**src/rtl/vga_pkg.sv**
```systemverilog
// Shared definitions for the VGA timing generator and pattern engine.
// Holds pattern mode encodings and the line/frame total helper.
package vga_pkg;

    localparam logic [2:0] MODE_SOLID  = 3'd0;
    localparam logic [2:0] MODE_VBAR   = 3'd1;
    localparam logic [2:0] MODE_HBAR   = 3'd2;
    localparam logic [2:0] MODE_CHECK  = 3'd3;
    localparam logic [2:0] MODE_GRAD   = 3'd4;
    localparam logic [2:0] MODE_SCROLL = 3'd5;

    function automatic int calc_total(
        input int disp,
        input int fp,
        input int sync,
        input int bp
    );
        return disp + fp + sync + bp;
    endfunction

endpackage

```
**src/rtl/vga_timing_core.sv**
```systemverilog
// VGA h/v counters with raw (active-high, unregistered) sync and display enable.
// Ports: clk, reset (async, active-high); h_cnt/v_cnt counters;
//        hsync_raw/vsync_raw/de_raw decoded from the counters; frame_end on the last pixel of a frame.
module vga_timing_core
    import vga_pkg::*;
#(
    parameter int H_DISP = 800,
    parameter int H_FP   = 56,
    parameter int H_SYNC = 120,
    parameter int H_BP   = 64,
    parameter int V_DISP = 600,
    parameter int V_FP   = 37,
    parameter int V_SYNC = 6,
    parameter int V_BP   = 23,
    parameter int CNT_W  = 11
) (
    input  logic             clk,
    input  logic             reset,
    output logic [CNT_W-1:0] h_cnt,
    output logic [CNT_W-1:0] v_cnt,
    output logic             hsync_raw,
    output logic             vsync_raw,
    output logic             de_raw,
    output logic             frame_end
);

    localparam int H_TOTAL = calc_total(H_DISP, H_FP, H_SYNC, H_BP);
    localparam int V_TOTAL = calc_total(V_DISP, V_FP, V_SYNC, V_BP);

    localparam logic [CNT_W-1:0] H_LAST = CNT_W'(H_TOTAL - 1);
    localparam logic [CNT_W-1:0] V_LAST = CNT_W'(V_TOTAL - 1);
    localparam logic [CNT_W-1:0] H_DE   = CNT_W'(H_DISP);
    localparam logic [CNT_W-1:0] V_DE   = CNT_W'(V_DISP);
    localparam logic [CNT_W-1:0] HS_BEG = CNT_W'(H_DISP + H_FP);
    localparam logic [CNT_W-1:0] HS_END = CNT_W'(H_DISP + H_FP + H_SYNC);
    localparam logic [CNT_W-1:0] VS_BEG = CNT_W'(V_DISP + V_FP);
    localparam logic [CNT_W-1:0] VS_END = CNT_W'(V_DISP + V_FP + V_SYNC);

    logic w_h_wrap;
    logic w_v_wrap;

    assign w_h_wrap = (h_cnt == H_LAST);
    assign w_v_wrap = (v_cnt == V_LAST);

    always_ff @(posedge clk or posedge reset) begin
        if (reset) begin
            h_cnt <= '0;
            v_cnt <= '0;
        end else if (w_h_wrap) begin
            h_cnt <= '0;
            if (w_v_wrap) v_cnt <= '0;
            else          v_cnt <= v_cnt + 1'b1;
        end else begin
            h_cnt <= h_cnt + 1'b1;
        end
    end

    assign hsync_raw = (h_cnt >= HS_BEG) && (h_cnt < HS_END);
    assign vsync_raw = (v_cnt >= VS_BEG) && (v_cnt < VS_END);
    assign de_raw    = (h_cnt < H_DE) && (v_cnt < V_DE);
    assign frame_end = w_h_wrap && w_v_wrap;

endmodule

```
**src/rtl/vga_pattern_gen.sv**
```systemverilog
// VGA timing generator with frame-synchronous test-pattern engine.
// Ports: clk, reset (async, active-high); mode/color_a/color_b sampled at frame end;
//        hsync/vsync/video_on/rgb/pixel_x/pixel_y/frame_start registered, 2-cycle latency.
module vga_pattern_gen
    import vga_pkg::*;
#(
    parameter int H_DISP      = 800,
    parameter int H_FP        = 56,
    parameter int H_SYNC      = 120,
    parameter int H_BP        = 64,
    parameter int V_DISP      = 600,
    parameter int V_FP        = 37,
    parameter int V_SYNC      = 6,
    parameter int V_BP        = 23,
    parameter bit HS_POL      = 1'b1,
    parameter bit VS_POL      = 1'b1,
    parameter int CNT_W       = 11,
    parameter int COLOR_W     = 8,
    parameter int BAR_W       = 100,
    parameter int SCROLL_STEP = 4
) (
    input  logic               clk,
    input  logic               reset,
    input  logic [2:0]         mode,
    input  logic [COLOR_W-1:0] color_a,
    input  logic [COLOR_W-1:0] color_b,
    output logic               hsync,
    output logic               vsync,
    output logic               video_on,
    output logic [COLOR_W-1:0] rgb,
    output logic [CNT_W-1:0]   pixel_x,
    output logic [CNT_W-1:0]   pixel_y,
    output logic               frame_start
);

    localparam int RUN_W = (BAR_W > 1) ? $clog2(BAR_W) : 1;
    localparam int SCR_W = $clog2(2 * BAR_W);
    localparam int H_TOT = calc_total(H_DISP, H_FP, H_SYNC, H_BP);

    localparam logic [RUN_W-1:0] RUN_LAST = RUN_W'(BAR_W - 1);
    localparam logic [SCR_W:0]   SCR_N    = (SCR_W+1)'(BAR_W);
    localparam logic [SCR_W:0]   SCR_2N   = (SCR_W+1)'(2 * BAR_W);
    localparam logic [SCR_W:0]   SCR_STEP = (SCR_W+1)'(SCROLL_STEP);
    localparam logic [CNT_W-1:0] H_LAST   = CNT_W'(H_TOT - 1);

    logic [CNT_W-1:0] w_h_cnt;
    logic [CNT_W-1:0] w_v_cnt;
    logic             w_hs_raw;
    logic             w_vs_raw;
    logic             w_de_raw;
    logic             w_frame_end;

    vga_timing_core #(
        .H_DISP (H_DISP),
        .H_FP   (H_FP),
        .H_SYNC (H_SYNC),
        .H_BP   (H_BP),
        .V_DISP (V_DISP),
        .V_FP   (V_FP),
        .V_SYNC (V_SYNC),
        .V_BP   (V_BP),
        .CNT_W  (CNT_W)
    ) u_core (
        .clk       (clk),
        .reset     (reset),
        .h_cnt     (w_h_cnt),
        .v_cnt     (w_v_cnt),
        .hsync_raw (w_hs_raw),
        .vsync_raw (w_vs_raw),
        .de_raw    (w_de_raw),
        .frame_end (w_frame_end)
    );

    logic               w_h_wrap;
    logic [2:0]         r_mode;
    logic [COLOR_W-1:0] r_color_a;
    logic [COLOR_W-1:0] r_color_b;
    logic [SCR_W:0]     r_scroll;
    logic [SCR_W:0]     w_scroll_sum;
    logic [SCR_W:0]     w_scroll_nxt;

    assign w_h_wrap     = (w_h_cnt == H_LAST);
    assign w_scroll_sum = r_scroll + SCR_STEP;
    assign w_scroll_nxt = (w_scroll_sum >= SCR_2N) ? w_scroll_sum - SCR_2N : w_scroll_sum;

    always_ff @(posedge clk or posedge reset) begin
        if (reset) begin
            r_mode    <= MODE_SOLID;
            r_color_a <= '0;
            r_color_b <= '0;
            r_scroll  <= '0;
        end else if (w_frame_end) begin
            r_mode    <= mode;
            r_color_a <= color_a;
            r_color_b <= color_b;
            r_scroll  <= w_scroll_nxt;
        end
    end

    // Line-start preload of the x run counter. On the frame boundary the
    // new line belongs to the next frame, so use the values about to latch.
    logic [2:0]       w_pre_mode;
    logic [SCR_W:0]   w_pre_scroll;
    logic [RUN_W-1:0] w_pre_run;
    logic             w_pre_ph;

    assign w_pre_mode   = w_frame_end ? mode : r_mode;
    assign w_pre_scroll = w_frame_end ? w_scroll_nxt : r_scroll;

    always_comb begin
        w_pre_run = '0;
        w_pre_ph  = 1'b0;
        if (w_pre_mode == MODE_SCROLL) begin
            if (w_pre_scroll >= SCR_N) begin
                w_pre_ph  = 1'b1;
                w_pre_run = RUN_W'(w_pre_scroll - SCR_N);
            end else begin
                w_pre_run = RUN_W'(w_pre_scroll);
            end
        end
    end

    // Run counters track bar phase of the pixel/line the counters point at.
    logic [RUN_W-1:0] r_xrun;
    logic             r_xph;
    logic [RUN_W-1:0] r_yrun;
    logic             r_yph;

    always_ff @(posedge clk or posedge reset) begin
        if (reset) begin
            r_xrun <= '0;
            r_xph  <= 1'b0;
        end else if (w_h_wrap) begin
            r_xrun <= w_pre_run;
            r_xph  <= w_pre_ph;
        end else if (r_xrun == RUN_LAST) begin
            r_xrun <= '0;
            r_xph  <= ~r_xph;
        end else begin
            r_xrun <= r_xrun + 1'b1;
        end
    end

    always_ff @(posedge clk or posedge reset) begin
        if (reset) begin
            r_yrun <= '0;
            r_yph  <= 1'b0;
        end else if (w_h_wrap) begin
            if (w_frame_end) begin
                r_yrun <= '0;
                r_yph  <= 1'b0;
            end else if (r_yrun == RUN_LAST) begin
                r_yrun <= '0;
                r_yph  <= ~r_yph;
            end else begin
                r_yrun <= r_yrun + 1'b1;
            end
        end
    end

    logic [COLOR_W-1:0] w_grad;
    logic [COLOR_W-1:0] w_color;

    assign w_grad = COLOR_W'(w_h_cnt >> 3);

    always_comb begin
        w_color = '0;
        case (r_mode)
            MODE_SOLID:  w_color = r_color_a;
            MODE_VBAR,
            MODE_SCROLL: w_color = r_xph ? r_color_b : r_color_a;
            MODE_HBAR:   w_color = r_yph ? r_color_b : r_color_a;
            MODE_CHECK:  w_color = (r_xph ^ r_yph) ? r_color_b : r_color_a;
            MODE_GRAD:   w_color = w_grad;
            default:     w_color = '0;
        endcase
    end

    // Stage 1: decode from counters. Stage 2: output registers.
    logic               r1_de;
    logic               r1_hs;
    logic               r1_vs;
    logic               r1_fs;
    logic [CNT_W-1:0]   r1_x;
    logic [CNT_W-1:0]   r1_y;
    logic [COLOR_W-1:0] r1_rgb;

    always_ff @(posedge clk or posedge reset) begin
        if (reset) begin
            r1_de  <= 1'b0;
            r1_hs  <= 1'b0;
            r1_vs  <= 1'b0;
            r1_fs  <= 1'b0;
            r1_x   <= '0;
            r1_y   <= '0;
            r1_rgb <= '0;
        end else begin
            r1_de  <= w_de_raw;
            r1_hs  <= w_hs_raw;
            r1_vs  <= w_vs_raw;
            r1_fs  <= (w_h_cnt == '0) && (w_v_cnt == '0);
            r1_x   <= w_de_raw ? w_h_cnt : '0;
            r1_y   <= w_de_raw ? w_v_cnt : '0;
            r1_rgb <= w_de_raw ? w_color : '0;
        end
    end

    always_ff @(posedge clk or posedge reset) begin
        if (reset) begin
            hsync       <= ~HS_POL;
            vsync       <= ~VS_POL;
            video_on    <= 1'b0;
            frame_start <= 1'b0;
            pixel_x     <= '0;
            pixel_y     <= '0;
            rgb         <= '0;
        end else begin
            hsync       <= HS_POL ? r1_hs : ~r1_hs;
            vsync       <= VS_POL ? r1_vs : ~r1_vs;
            video_on    <= r1_de;
            frame_start <= r1_fs;
            pixel_x     <= r1_x;
            pixel_y     <= r1_y;
            rgb         <= r1_rgb;
        end
    end

endmodule

```
**config.mk**
```make
export PLATFORM = asap7
export DESIGN_NAME = vga_pattern_gen
export DESIGN_NICKNAME = d
export VERILOG_FILES = /design/src/rtl/vga_pkg.sv /design/src/rtl/vga_timing_core.sv /design/src/rtl/vga_pattern_gen.sv
export SDC_FILE = /design/constraint.sdc
export NUM_CORES = 1
export LEC_CHECK = 0
export ABC_CLOCK_PERIOD_IN_PS = 440
export BUFFER_PORTS_ARGS = -buffer_cell BUFx3_ASAP7_75t_R
export CAP_MARGIN = 20
export CORE_UTILIZATION = 55
export CORNER = TC
export CTS_BUF_LIST = BUFx4_ASAP7_75t_R
export DETAILED_ROUTE_END_ITERATION = 12
export PLACE_DENSITY = 0.79
export SLEW_MARGIN = 25
export SYNTH_ARGS = -nofsm -noshare
export SYNTH_HDL_FRONTEND = slang
export SYNTH_SLANG_ARGS = --single-unit
```
**constraint.sdc**
```tcl
# times in ps, capacitances in fF
create_clock -name clk -period 440 [get_ports clk]
set_clock_uncertainty 15 [all_clocks]
set_input_delay 44 -clock clk [delete_from_list [all_inputs] [get_ports clk]]
set_output_delay 44 -clock clk [all_outputs]
set_load 1 [all_outputs]
```
==> results.md, run 1 <==
* TNS Setup at 0 ps
* Row Count at 45
* Top cell type's share of synthesized area at 0.565
* H-tree depth at 4
* VDD IR max at 0.00209 V
* CP required at 481 ps
* Initial drt markers at 128
* Die Wd at 14.5 um
* ANT nets after route at 0
* Drt pass-1 iters at 5
* Nets at 807
* Clock sinks at 128
* Leak at 84.1 nW
* Pre-CTS WS at 10.5 ps
* Worst Setup SP: u_core.h_cnt[2]
* Vias in the first global route at 5276
* WP data arrival at 467 ps
* WL M2 at 486 um
* GR Util All Layers at 0.0892
* Most frequent CP cell: OR3x1
* Max-cap check violation count at 0
* Power, Total at 453 uW
* Tightest Pin Transition at 192 ps
* Finish-stage setup viols at 0
* Residual DRC at 0
* Run status: completed
* Top sig layer: M5
* Worst R2R Start: u_core.h_cnt[2]
* Max incr delay on CP at 65 ps
* FF+latch area at 48.5 sq um
* Yosys warnings at 1
* Via count at 5526
* Pwr dens at 4250 nW/um^2
* Congestion Overflow GR at 0
* Initial core utilization at 0.569
* Die area at 210 sq um
* Worst setup SP type: flop
* Synthesis-to-finish area growth at 24.2%
* Critical-path cell list: OR4x1 > OR5x1 > BUFx6f > OR3x1 > OR2x2 > OR3x1 > OR3x1 > BUFx3 > OAI21x1 > AND3x1
* Peak Freq at 2350 MHz
* Seq/Total Area, Yosys at 0.565
* Worst min-delay path category: input port to flop
* Fin worst setup slack at 14.3 ps
* Count leader, synth: DFFASRHQNx1
* Number of vias per cell at 6.22
* M4 WL at 139 um
* Synthesized instance count at 534
* Core Footprint at 151 sq um
* Largest net degree at the start of global routing at 64
* Crit Path Max Fanout at 5
* RSZ-0062 raised after global routing: no
* Yosys cell types at 38
* Slew HR at 0.399
* M3 WL at 773 um
* Top-level I/O count at 55
* Routed Wire Length at 1.44 mm
* Total CTS buffers at 17
* # port buffers at 52
* Fillers at 708
* Hold slack at 5.89 ps
* FF-to-FF setup slack at 14 ps
* Synth top area cells: DFFASRHQNx1 (57%), INVx1 (4.8%), NOR2x1 (3.4%)
* Synth async-reset ratio at 1.00
* Mapped Area at 85.8 sq um
* Per-cell routed wire length at 1.61 um
* Cell taking the most area after synthesis: DFFASRHQNx1
* Worst-Skew Late Latency at 75 ps
* Final hold vios at 0
* Crit. End Element: flop
* First-pass GRT wire length at 2.44 mm
* Avg Inst Size Synth at 0.161 sq um
* Root Buffer: BUFx4
* Prevailing post-synth register cell: DFFASRHQNx1
* CTS tree: built
* Fin crit share at 0.968
* # diodes at 0
* Clock tree buffer depth at 2
* CP max stage cell: DFFASRHQNx1
* Setup Crit Path Kind: flop to flop
* Fin. max-slew vios at 0
* Clk pin slew, worst setup/hold paths at 24 ps
* Routability congestion estimate at 0.562
* Hpwl dp at 1.07 mm
* DIE HEIGHT at 14.5 um
* Minimum clock period at 426 ps
* Min-Delay Startpoint: mode[1]
* Area of the multi-input gates at 31.2 sq um
* Top cells by count, synth: DFFASRHQNx1 (128), INVx1 (94), NOR2x1 (33)
* Flops & latches, synth at 128
* Share of cells above drive strength 1 at 0.327
## per-stage QoR
| stage | utilization | area, sq um | instances |
|---|---|---|---|
| 2_1_floorplan | - | 91.4 | 662 |
| 3_3_place_gp | 0.663 | 100 | 814 |
| 3_5_place_dp | 0.663 | 100 | 814 |
| 4_1_cts | 0.703 | 106 | 883 |
| 5_1_grt | 0.706 | 107 | 889 |
| 6_report | 0.706 | 107 | 889 |
## cell usage in the layout (no fill, tap or decap), types with 23 or more instances in the layout
cell and count:
INVx1 93, BUFx2 37, TIEHIx1 128, AND3x1 23, OR3x1 26, DFFASRHQNx1 128
BUFx3 91, NOR2x1 33, OA21x2 26, NAND2x1 26
## layout make-up
cell class | count | share of cell area
Multi-Input combinational cell | 284 | 0.293
Clock buffer | 17 | 0.0163
Tap cell | 90 | 0.0246
Inverter | 94 | 0.0389
Timing Repair Buffer | 131 | 0.104
Clock inverter | 15 | 0.0149
Tie cell | 130 | 0.0534
Sequential cell | 128 | 0.455
## state kept, by name (all words and copies together), names as in the netlist, 3 cells and up
name	count
r_yrun	7
r_color_b	8
rgb	8
r_color_a	8
r1_y	10
r1_rgb	8
r_mode	3
u_core.h_cnt	11
pixel_x	10
r1_x	10
r_scroll	7
u_core.v_cnt	11
pixel_y	10
r_xrun	7
## power breakdown
group / total (mW) / switching [mW] / internal, mW
clock: 0.229 / 0.142 / 0.0868
sequential: 0.198 / 0 / 0.198
combinational: 0.0259 / 0.0175 / 0.00830
## metal layers
| metal | vias to the layer above | GRT usage |
|---|---|---|
| M1 | 2129 | - |
| M2 | 3026 | 0.195 |
| M3 | 329 | 0.189 |
| M4 | 42 | 0.0270 |
| M5 | 0 | 0.0265 |
| M6 | 0 | 0 |
| M7 | - | 0 |
## worst paths after layout
check                             endpoint  depth (start not counted)
max                        u_core.v_cnt[9]                         10
min                              r_mode[1]                          4
max reg2reg                u_core.v_cnt[9]                         10
min reg2reg                     pixel_x[3]                          1
max in group asynchronous     r_color_a[0]                          4
min in group asynchronous         video_on                          3
## worst max-delay path: cells and delay by family, from the launching register on
kind | cells | cell delay [ps]
AOI/OAI and AO/OA | 1 | 13
buffers and inverters | 2 | 48
DFF | 1 | 65
and+or+nand+nor | 7 | 266
## logic make-up after synthesis
logic type	after synthesis	synth area share
and+or+nand+nor	168	0.183
DFF	128	0.565
buffers and inverters	120	0.0705
AOI/OAI and AO/OA	86	0.124
xor gates and xnor gates	30	0.0562
other	2	0.00102
## timing repair
action                                  4_1_cts  5_1_grt
setup buffers                                 0        6
hold buffers                                 37        0
hold endpoints to repair                     80        0
gates resized for setup                       0        0
endpoints found under the setup margin        0        2
(Power assumes the default switching activity.)
==> inputs of run 2 (changes only) <==
--- a/config.mk
+++ b/config.mk
@@ -12,6 +12,7 @@
 export CORNER = TC
 export CTS_BUF_LIST = BUFx4_ASAP7_75t_R
 export DETAILED_ROUTE_END_ITERATION = 12
+export GPL_TIMING_DRIVEN = 0
 export PLACE_DENSITY = 0.79
 export SLEW_MARGIN = 25
 export SYNTH_ARGS = -nofsm -noshare
==> run 2 against run 1 <==
  * The flow now finishes with violations (setup timing)
  * Global-route usage hardly changed
  * Highest routed layer unchanged
  * Worst setup slack worse by 16 ps
  * First-iteration DRC count is 7.0% higher
==> results.md, run 2 (synthesis gave the netlist of run 1 again) <==
* Run status: finished, violations left
* Failing checks: setup timing
* CTS tree: built
* Most frequent cells in the layout: DFFASRHQNx1 (128), TIEHIx1 (128), INVx1 (92)
* Fin crit share at 1.01 (+0.0375)
* Worst R2R Start: u_core.h_cnt[1]
* Grt peak-use layer: M3
* Net Switching at 168 uW (+5.6%)
* Clock sinks at 128 (unchanged)
* Crit. End Element: flop
* Initial core utilization at 0.569 (unchanged)
* Comb pwr share at 0.061 (+0.004)
* Worst setup SP type: flop
* Fin worst setup slack at -2.23 ps (-16.5 ps)
* Top-level I/O count at 55 (unchanged)
* Residual DRC at 0 (unchanged)
* Peak Freq at 2260 MHz (-3.7%)
* Congestion Overflow GR at 0 (unchanged)
* Worst Setup SP: u_core.h_cnt[1]
* Via count at 5549 (+0.42%)
* M3 usage at 0.196 (+0.00738)
* Max-cap check violation count at 0 (unchanged)
* Nets at 812 (+0.62%)
* Slew HR at 0.670 (+0.271)
* Root Buffer: BUFx4
* ANT nets after route at 0 (unchanged)
* Crit Path Max Fanout at 6 (+1)
* M2 GRT Util at 0.180 (-0.0146)
* Routed Wire Length at 1.47 mm (+2.3%)
* Fin. max-slew vios at 0 (unchanged)
* Fraction of power spent switching nets at 0.360 (+0.00852)
* Cells after DPL at 806 (-0.98%)
* Final hold vios at 0 (unchanged)
* Drt pass-1 iters at 4 (-1)
* CP required at 495 ps (+14 ps)
* Biggest regs: u_core.h_cnt: 11 flops, u_core.v_cnt: 11 flops
* Number of vias per cell at 6.21 (-0.15%)
* WP data arrival at 497 ps (+30 ps)
* Core Footprint at 151 sq um (unchanged)
* # port buffers at 52 (unchanged)
* Largest net degree at the start of global routing at 47 (-27%)
* Per-cell routed wire length at 1.64 um (+1.7%)
* Initial drt markers at 137 (+7.0%)
* Register share of total power at 0.425 (-0.013)
* Clk pin slew, worst setup/hold paths at 26 ps (+2 ps)
* TNS Setup at -2.23 ps (-2.23 ps)
* Die area at 210 sq um (unchanged)
* H-tree depth at 4 (unchanged)
* Hpwl dp at 1.04 mm (-2.7%)
* Synthesis-to-finish area growth at 26.1%
* Setup Crit Path Kind: flop to flop
* # diodes at 0 (unchanged)
* GR Util All Layers at 0.0894 (+0.000201)
* Routability congestion estimate at 0.546 (-2.9%)
* Tightest Pin Transition at 106 ps (-86.7 ps)
* Post-Layout Cell Count at 894 (+0.56%)
* Pwr dens at 4320 nW/um^2 (+1.5%)
* DIE HEIGHT at 14.5 um (unchanged)
* Leak at 84.6 nW (+0.63%)
* VDD IR max at 0.00298 V (+42%)
* Vias in the first global route at 5316 (+0.76%)
* Clock tree buffer depth at 2 (unchanged)
* Worst-Skew Late Latency at 76 ps (+2 ps)
* Share of cells above drive strength 1 at 0.335 (+0.00792)
* M4 Track Usage GR at 0.0341 (+0.00717)
* Pre-CTS WS at -36.0 ps (-46.4 ps)
* Internal power at 299 uW (+1.7%)
* Min-Delay Startpoint: mode[0]
* Worst min-delay path category: input port to flop
* Total CTS buffers at 17 (unchanged)
* Finish-stage setup viols at 1 (+1)
* Minimum clock period at 442 ps (+16.5 ps)
* First-pass GRT wire length at 2.42 mm (-0.86%)
* Die Wd at 14.5 um (unchanged)
* Clock Power Share at 0.514 (+0.009)
* Row Count at 45 (unchanged)
* RSZ-0062 raised after global routing: yes
==> run 2: worst max-delay path, stage by stage, from the launching register on <==
cell,delay [ps]
DFFASRHQNx1,59
BUFx3,27
OR4x1,41
OR5x1,59
OR4x1,46
OR5x1,47
OA211x2,40
AOI21x1,32
XNOR2x2,44
AO21x2,23
==> run 2: final timing paths <==
check | to | slack (ps) | cells past startpoint
hold reg to reg | pixel_x[1] | 26 | 1
hold / removal | r_mode[0] | 5 | 4
setup reg to reg | r_xrun[2] | -2 | 9
min in group asynchronous | pixel_y[3] | 5 | 4
max in group asynchronous | r_mode[2] | 271 | 6
setup / recovery | r_xrun[2] | -2 | 9
==> run 2: metrics by stage <==
step | total power, mW | cell area [sq um] | utilization | hold WS (ps)
floorplan | 0.219 | 91.4 | - | 29.5
global placement | 0.224 | 98.6 | 0.654 | 31.3
detailed placement | 0.227 | 99.5 | 0.660 | 31.4
CTS | 0.469 | 107 | 0.709 | 1.12
global route | 0.482 | 108 | 0.717 | 0.175
finish | 0.467 | 108 | 0.717 | 4.76
==> run 2: cell type report <==
class | count | area, sq um
sequential | 128 | 48.5
clock inverter | 15 | 2.36
clock buffer | 17 | 1.74
tie | 130 | 5.69
multi-input combinational | 284 | 31.4
timing repair buffer | 110 | 9.80
inverter | 94 | 4.17
fill | 699 | 42.7
tap | 90 | 2.62
buffer | 26 | 1.94
==> run 2: power by group through the flow <==
| stage | combinational (mW) | clock [mW] | sequential (mW) |
|---|---|---|---|
| CTS | 0.0274 | 0.243 | 0.198 |
| global placement | 0.0188 | 0 | 0.206 |
| floorplan | 0.0135 | 0 | 0.205 |
| global route | 0.0305 | 0.253 | 0.198 |
| detailed placement | 0.0217 | 0 | 0.205 |
| finish | 0.0284 | 0.240 | 0.198 |
==> run 2: timing repair <==
action                     in CTS  in global routing
pin swaps                       8                  9
setup endpoints to repair       9                  8
hold buffers                   38                  2
hold endpoints to repair       64                  2
setup buffers                   7                  9
gates resized for setup         0                  3
==> run 2: per-layer routing <==
| metal | up-vias | wire [um] |
|---|---|---|
| M1 | 2139 | - |
| M2 | 3073 | 485 |
| M3 | 294 | 810 |
| M4 | 43 | 133 |
| M5 | 0 | 39 |
| M6 | 0 | 0 |
| M7 | - | 0 |
==> inputs of run 3 (changes only) <==
--- a/config.mk
+++ b/config.mk
@@ -8,12 +8,15 @@
 export ABC_CLOCK_PERIOD_IN_PS = 440
 export BUFFER_PORTS_ARGS = -buffer_cell BUFx3_ASAP7_75t_R
 export CAP_MARGIN = 20
-export CORE_UTILIZATION = 55
+export CELL_PAD_IN_SITES_DETAIL_PLACEMENT = 1
+export CELL_PAD_IN_SITES_GLOBAL_PLACEMENT = 2
+export CORE_UTILIZATION = 39
 export CORNER = TC
-export CTS_BUF_LIST = BUFx4_ASAP7_75t_R
+export CTS_BUF_LIST = BUFx8_ASAP7_75t_R
 export DETAILED_ROUTE_END_ITERATION = 12
 export GPL_TIMING_DRIVEN = 0
 export PLACE_DENSITY = 0.79
+export RECOVER_POWER = 25
 export SLEW_MARGIN = 25
 export SYNTH_ARGS = -nofsm -noshare
 export SYNTH_HDL_FRONTEND = slang
==> run 3 against run 2 <==
  * The flow finishes with violations (slew limit)
  * Design area increased by 0.74%
  * Clock power is 30% higher
  * Final cell count up 0.45%
  * Non-clock buffer count shrank 14
  * Fmax grew 0.77%
  * Die area rose by 35%
  * Sequential share of layout area down 0.33 points
  * Combinational power is 9.9% lower
  * First-iteration DRC count is 10% lower
  * Clock-buffer cell count stayed put
  * Critical endpoint unchanged
  * Largest power group unchanged
==> results.md, run 3 (synthesis gave the netlist of run 1 again) <==
* # diodes at 0 (unchanged)
* Clock Power Share at 0.580 (+0.066)
* Register share of total power at 0.372 (-0.053)
* RSZ-0062 raised after global routing: yes
* Fin. max-slew vios at 39 (+39)
* Slew HR at -0.118 (-0.788)
* Final hold vios at 0 (unchanged)
* H-tree depth at 4 (unchanged)
* Die area at 283 sq um (+35%)
* Routed Wire Length at 1.62 mm (+10%)
* Hold Path Depth at 3 (-1)
* Residual DRC at 0 (unchanged)
* Failing checks: slew limit
* DIE HEIGHT at 16.8 um (+16%)
* Setup Crit Path Kind: flop to flop
* Internal power at 360 uW (+21%)
* Worst R2R Start: u_core.h_cnt[0]
* Via count at 5490 (-1.1%)
* Per-cell routed wire length at 1.80 um (+9.6%)
* Post-Layout Cell Count at 898 (+0.45%)
* Initial drt markers at 123 (-10%)
* Initial core utilization at 0.398 (-0.171)
* Number of vias per cell at 6.11 (-1.5%)
* Largest net degree at the start of global routing at 49 (+4.3%)
* Synthesis-to-finish area growth at 27.0%
* Pwr dens at 4920 nW/um^2 (+14%)
* Tightest Pin Transition at 358 ps (+252 ps)
* CP max stage cell: OR5x1
* Row Count at 54 (+20%)
* TNS Setup at 0 ps (+2.23 ps)
* Max incr delay on CP at 62 ps (+2 ps)
* Leak at 86.9 nW (+2.7%)
* Minimum clock period at 439 ps (-3.39 ps)
* Drt pass-1 iters at 3 (-1)
* Power, Total at 536 uW (+15%)
* Most frequent cells in the layout: DFFASRHQNx1 (128), TIEHIx1 (128), INVx1 (93)
* Hpwl dp at 1.16 mm (+12%)
* Routability congestion estimate at 0.512 (-6.3%)
* Peak Freq at 2280 MHz (+0.77%)
* First-pass GRT wire length at 2.63 mm (+8.6%)
* Min-Delay Startpoint: color_b[6]
* WP data arrival at 481 ps (-17 ps)
* Root Buffer: BUFx8
* Area of the multi-input gates at 31.8 sq um (+1.3%)
* Fillers at 1414 (+100%)
* Vias in the first global route at 5400 (+1.6%)
* Nets at 798 (-1.7%)
* Top-level I/O count at 55 (unchanged)
* Biggest regs: u_core.h_cnt: 11 flops, u_core.v_cnt: 11 flops
* Worst-Skew Late Latency at 63 ps (-13 ps)
* Cells after DPL at 824 (+2.2%)
* VDD IR max at 0.00202 V (-32%)
* Congestion Overflow GR at 0 (unchanged)
* Crit Path Max Fanout at 6 (unchanged)
* GR Util All Layers at 0.0721 (-0.0173)
* Die Wd at 16.8 um (+16%)
* Share of cells above drive strength 1 at 0.324 (-0.0105)
* Comb pwr share at 0.048 (-0.013)
* Worst Setup SP: u_core.h_cnt[0]
* Crit. End Element: flop
* Critical-path cell list: BUFx3 > OR4x1 > OR5x1 > OR4x1 > OR5x1 > OA211x2 > AOI21x1 > XNOR2x2 > AO21x2
* Core Footprint at 216 sq um (+43%)
* ANT nets after route at 0 (unchanged)
* Worst min-delay path category: input port to flop
* CTS tree: built
* Finish-stage setup viols at 0 (-1)
* Fin crit share at 0.997 (-0.00769)
* Clk pin slew, worst setup/hold paths at 18 ps (-8 ps)
* CP required at 482 ps (-13 ps)
* Run status: finished, violations left
* Clock sinks at 128 (unchanged)
* Total CTS buffers at 17 (unchanged)
* Worst setup SP type: flop
* # port buffers at 52 (unchanged)
* Net Switching at 176 uW (+4.6%)
* FF+latch area at 48.5 sq um (unchanged)
* Clock tree buffer depth at 2 (unchanged)
* Max-cap check violation count at 0 (unchanged)
* Worst Reg-to-Reg Cells at 9 (unchanged)
* Fraction of power spent switching nets at 0.328 (-0.0323)
run 3: cell types whose count changed in the layout (fill, tap and decap cells not counted), sizes merged:
cell | before | now
BUF | 153 | 139
INV | 105 | 107
CKINVDC | 4 | 2
run 3: stage by stage:
step | utilization | setup WS (ps) | area (sq um) | hold slack, ps
global route | 0.505 | -9.03 | 109 | 0.135
detailed placement | 0.464 | -40.6 | 100 | 31.4
finish | 0.505 | 1.15 | 109 | 3.99
CTS | 0.499 | -5.08 | 108 | 0.320
global placement | 0.460 | -74.2 | 99.1 | 31.4
floorplan | - | 0.669 | 91.4 | 29.5
run 3: power by group through the flow:
stage	sequential, mW	clock (mW)	combinational, mW
2_1_floorplan	0.205	0	0.0135
3_3_place_gp	0.206	0	0.0192
3_5_place_dp	0.205	0	0.0221
4_1_cts	0.200	0.317	0.0250
5_1_grt	0.199	0.327	0.0276
6_report	0.200	0.311	0.0256
run 3: timing repair:
action | CTS | global route
hold buffers | 19 | 2
pin swaps | 6 | 12
endpoints found under the setup margin | 9 | 7
cloned | 0 | 0
hold endpoints to repair | 53 | 2
setup buffers | 11 | 10
gates resized for setup | 2 | 5
run 3: final timing paths:
path | end | slack, ps
min reg2reg | pixel_x[2] | 28
min in group asynchronous | pixel_y[6] | 88
min | r_color_b[6] | 4
max reg2reg | r_xrun[2] | 1
max | r_xrun[2] | 1
max in group asynchronous | r_yrun[5] | 151
run 3: final cells by class:
| class | instances | share of cell area |
|---|---|---|
| sequential | 128 | 0.445 |
| multi-input combinational | 284 | 0.291 |
| timing repair buffer | 96 | 0.0810 |
| tie | 130 | 0.0522 |
| inverter | 94 | 0.0378 |
| tap | 108 | 0.0289 |
| clock buffer | 17 | 0.0273 |
| clock inverter | 15 | 0.0183 |
| buffer | 26 | 0.0179 |
run 3: critical path, delay by kind of cell (launching register included):
family          cells  cell delay [ps]
compound gates      3               95
xor+xnor            1               43
buf+inv             1               26
flops               1               61
simple gates        4              191
run 3: per-layer routing:
metal  vias to the layer above  global-route usage  routed length [um]
M7                           -                   0                   0
M4                          51              0.0181                  94
M1                        2109                   -                   -
M5                           0              0.0235                  47
M2                        3114               0.160                 619
M6                           0                   0                   0
M3                         216               0.151                 854
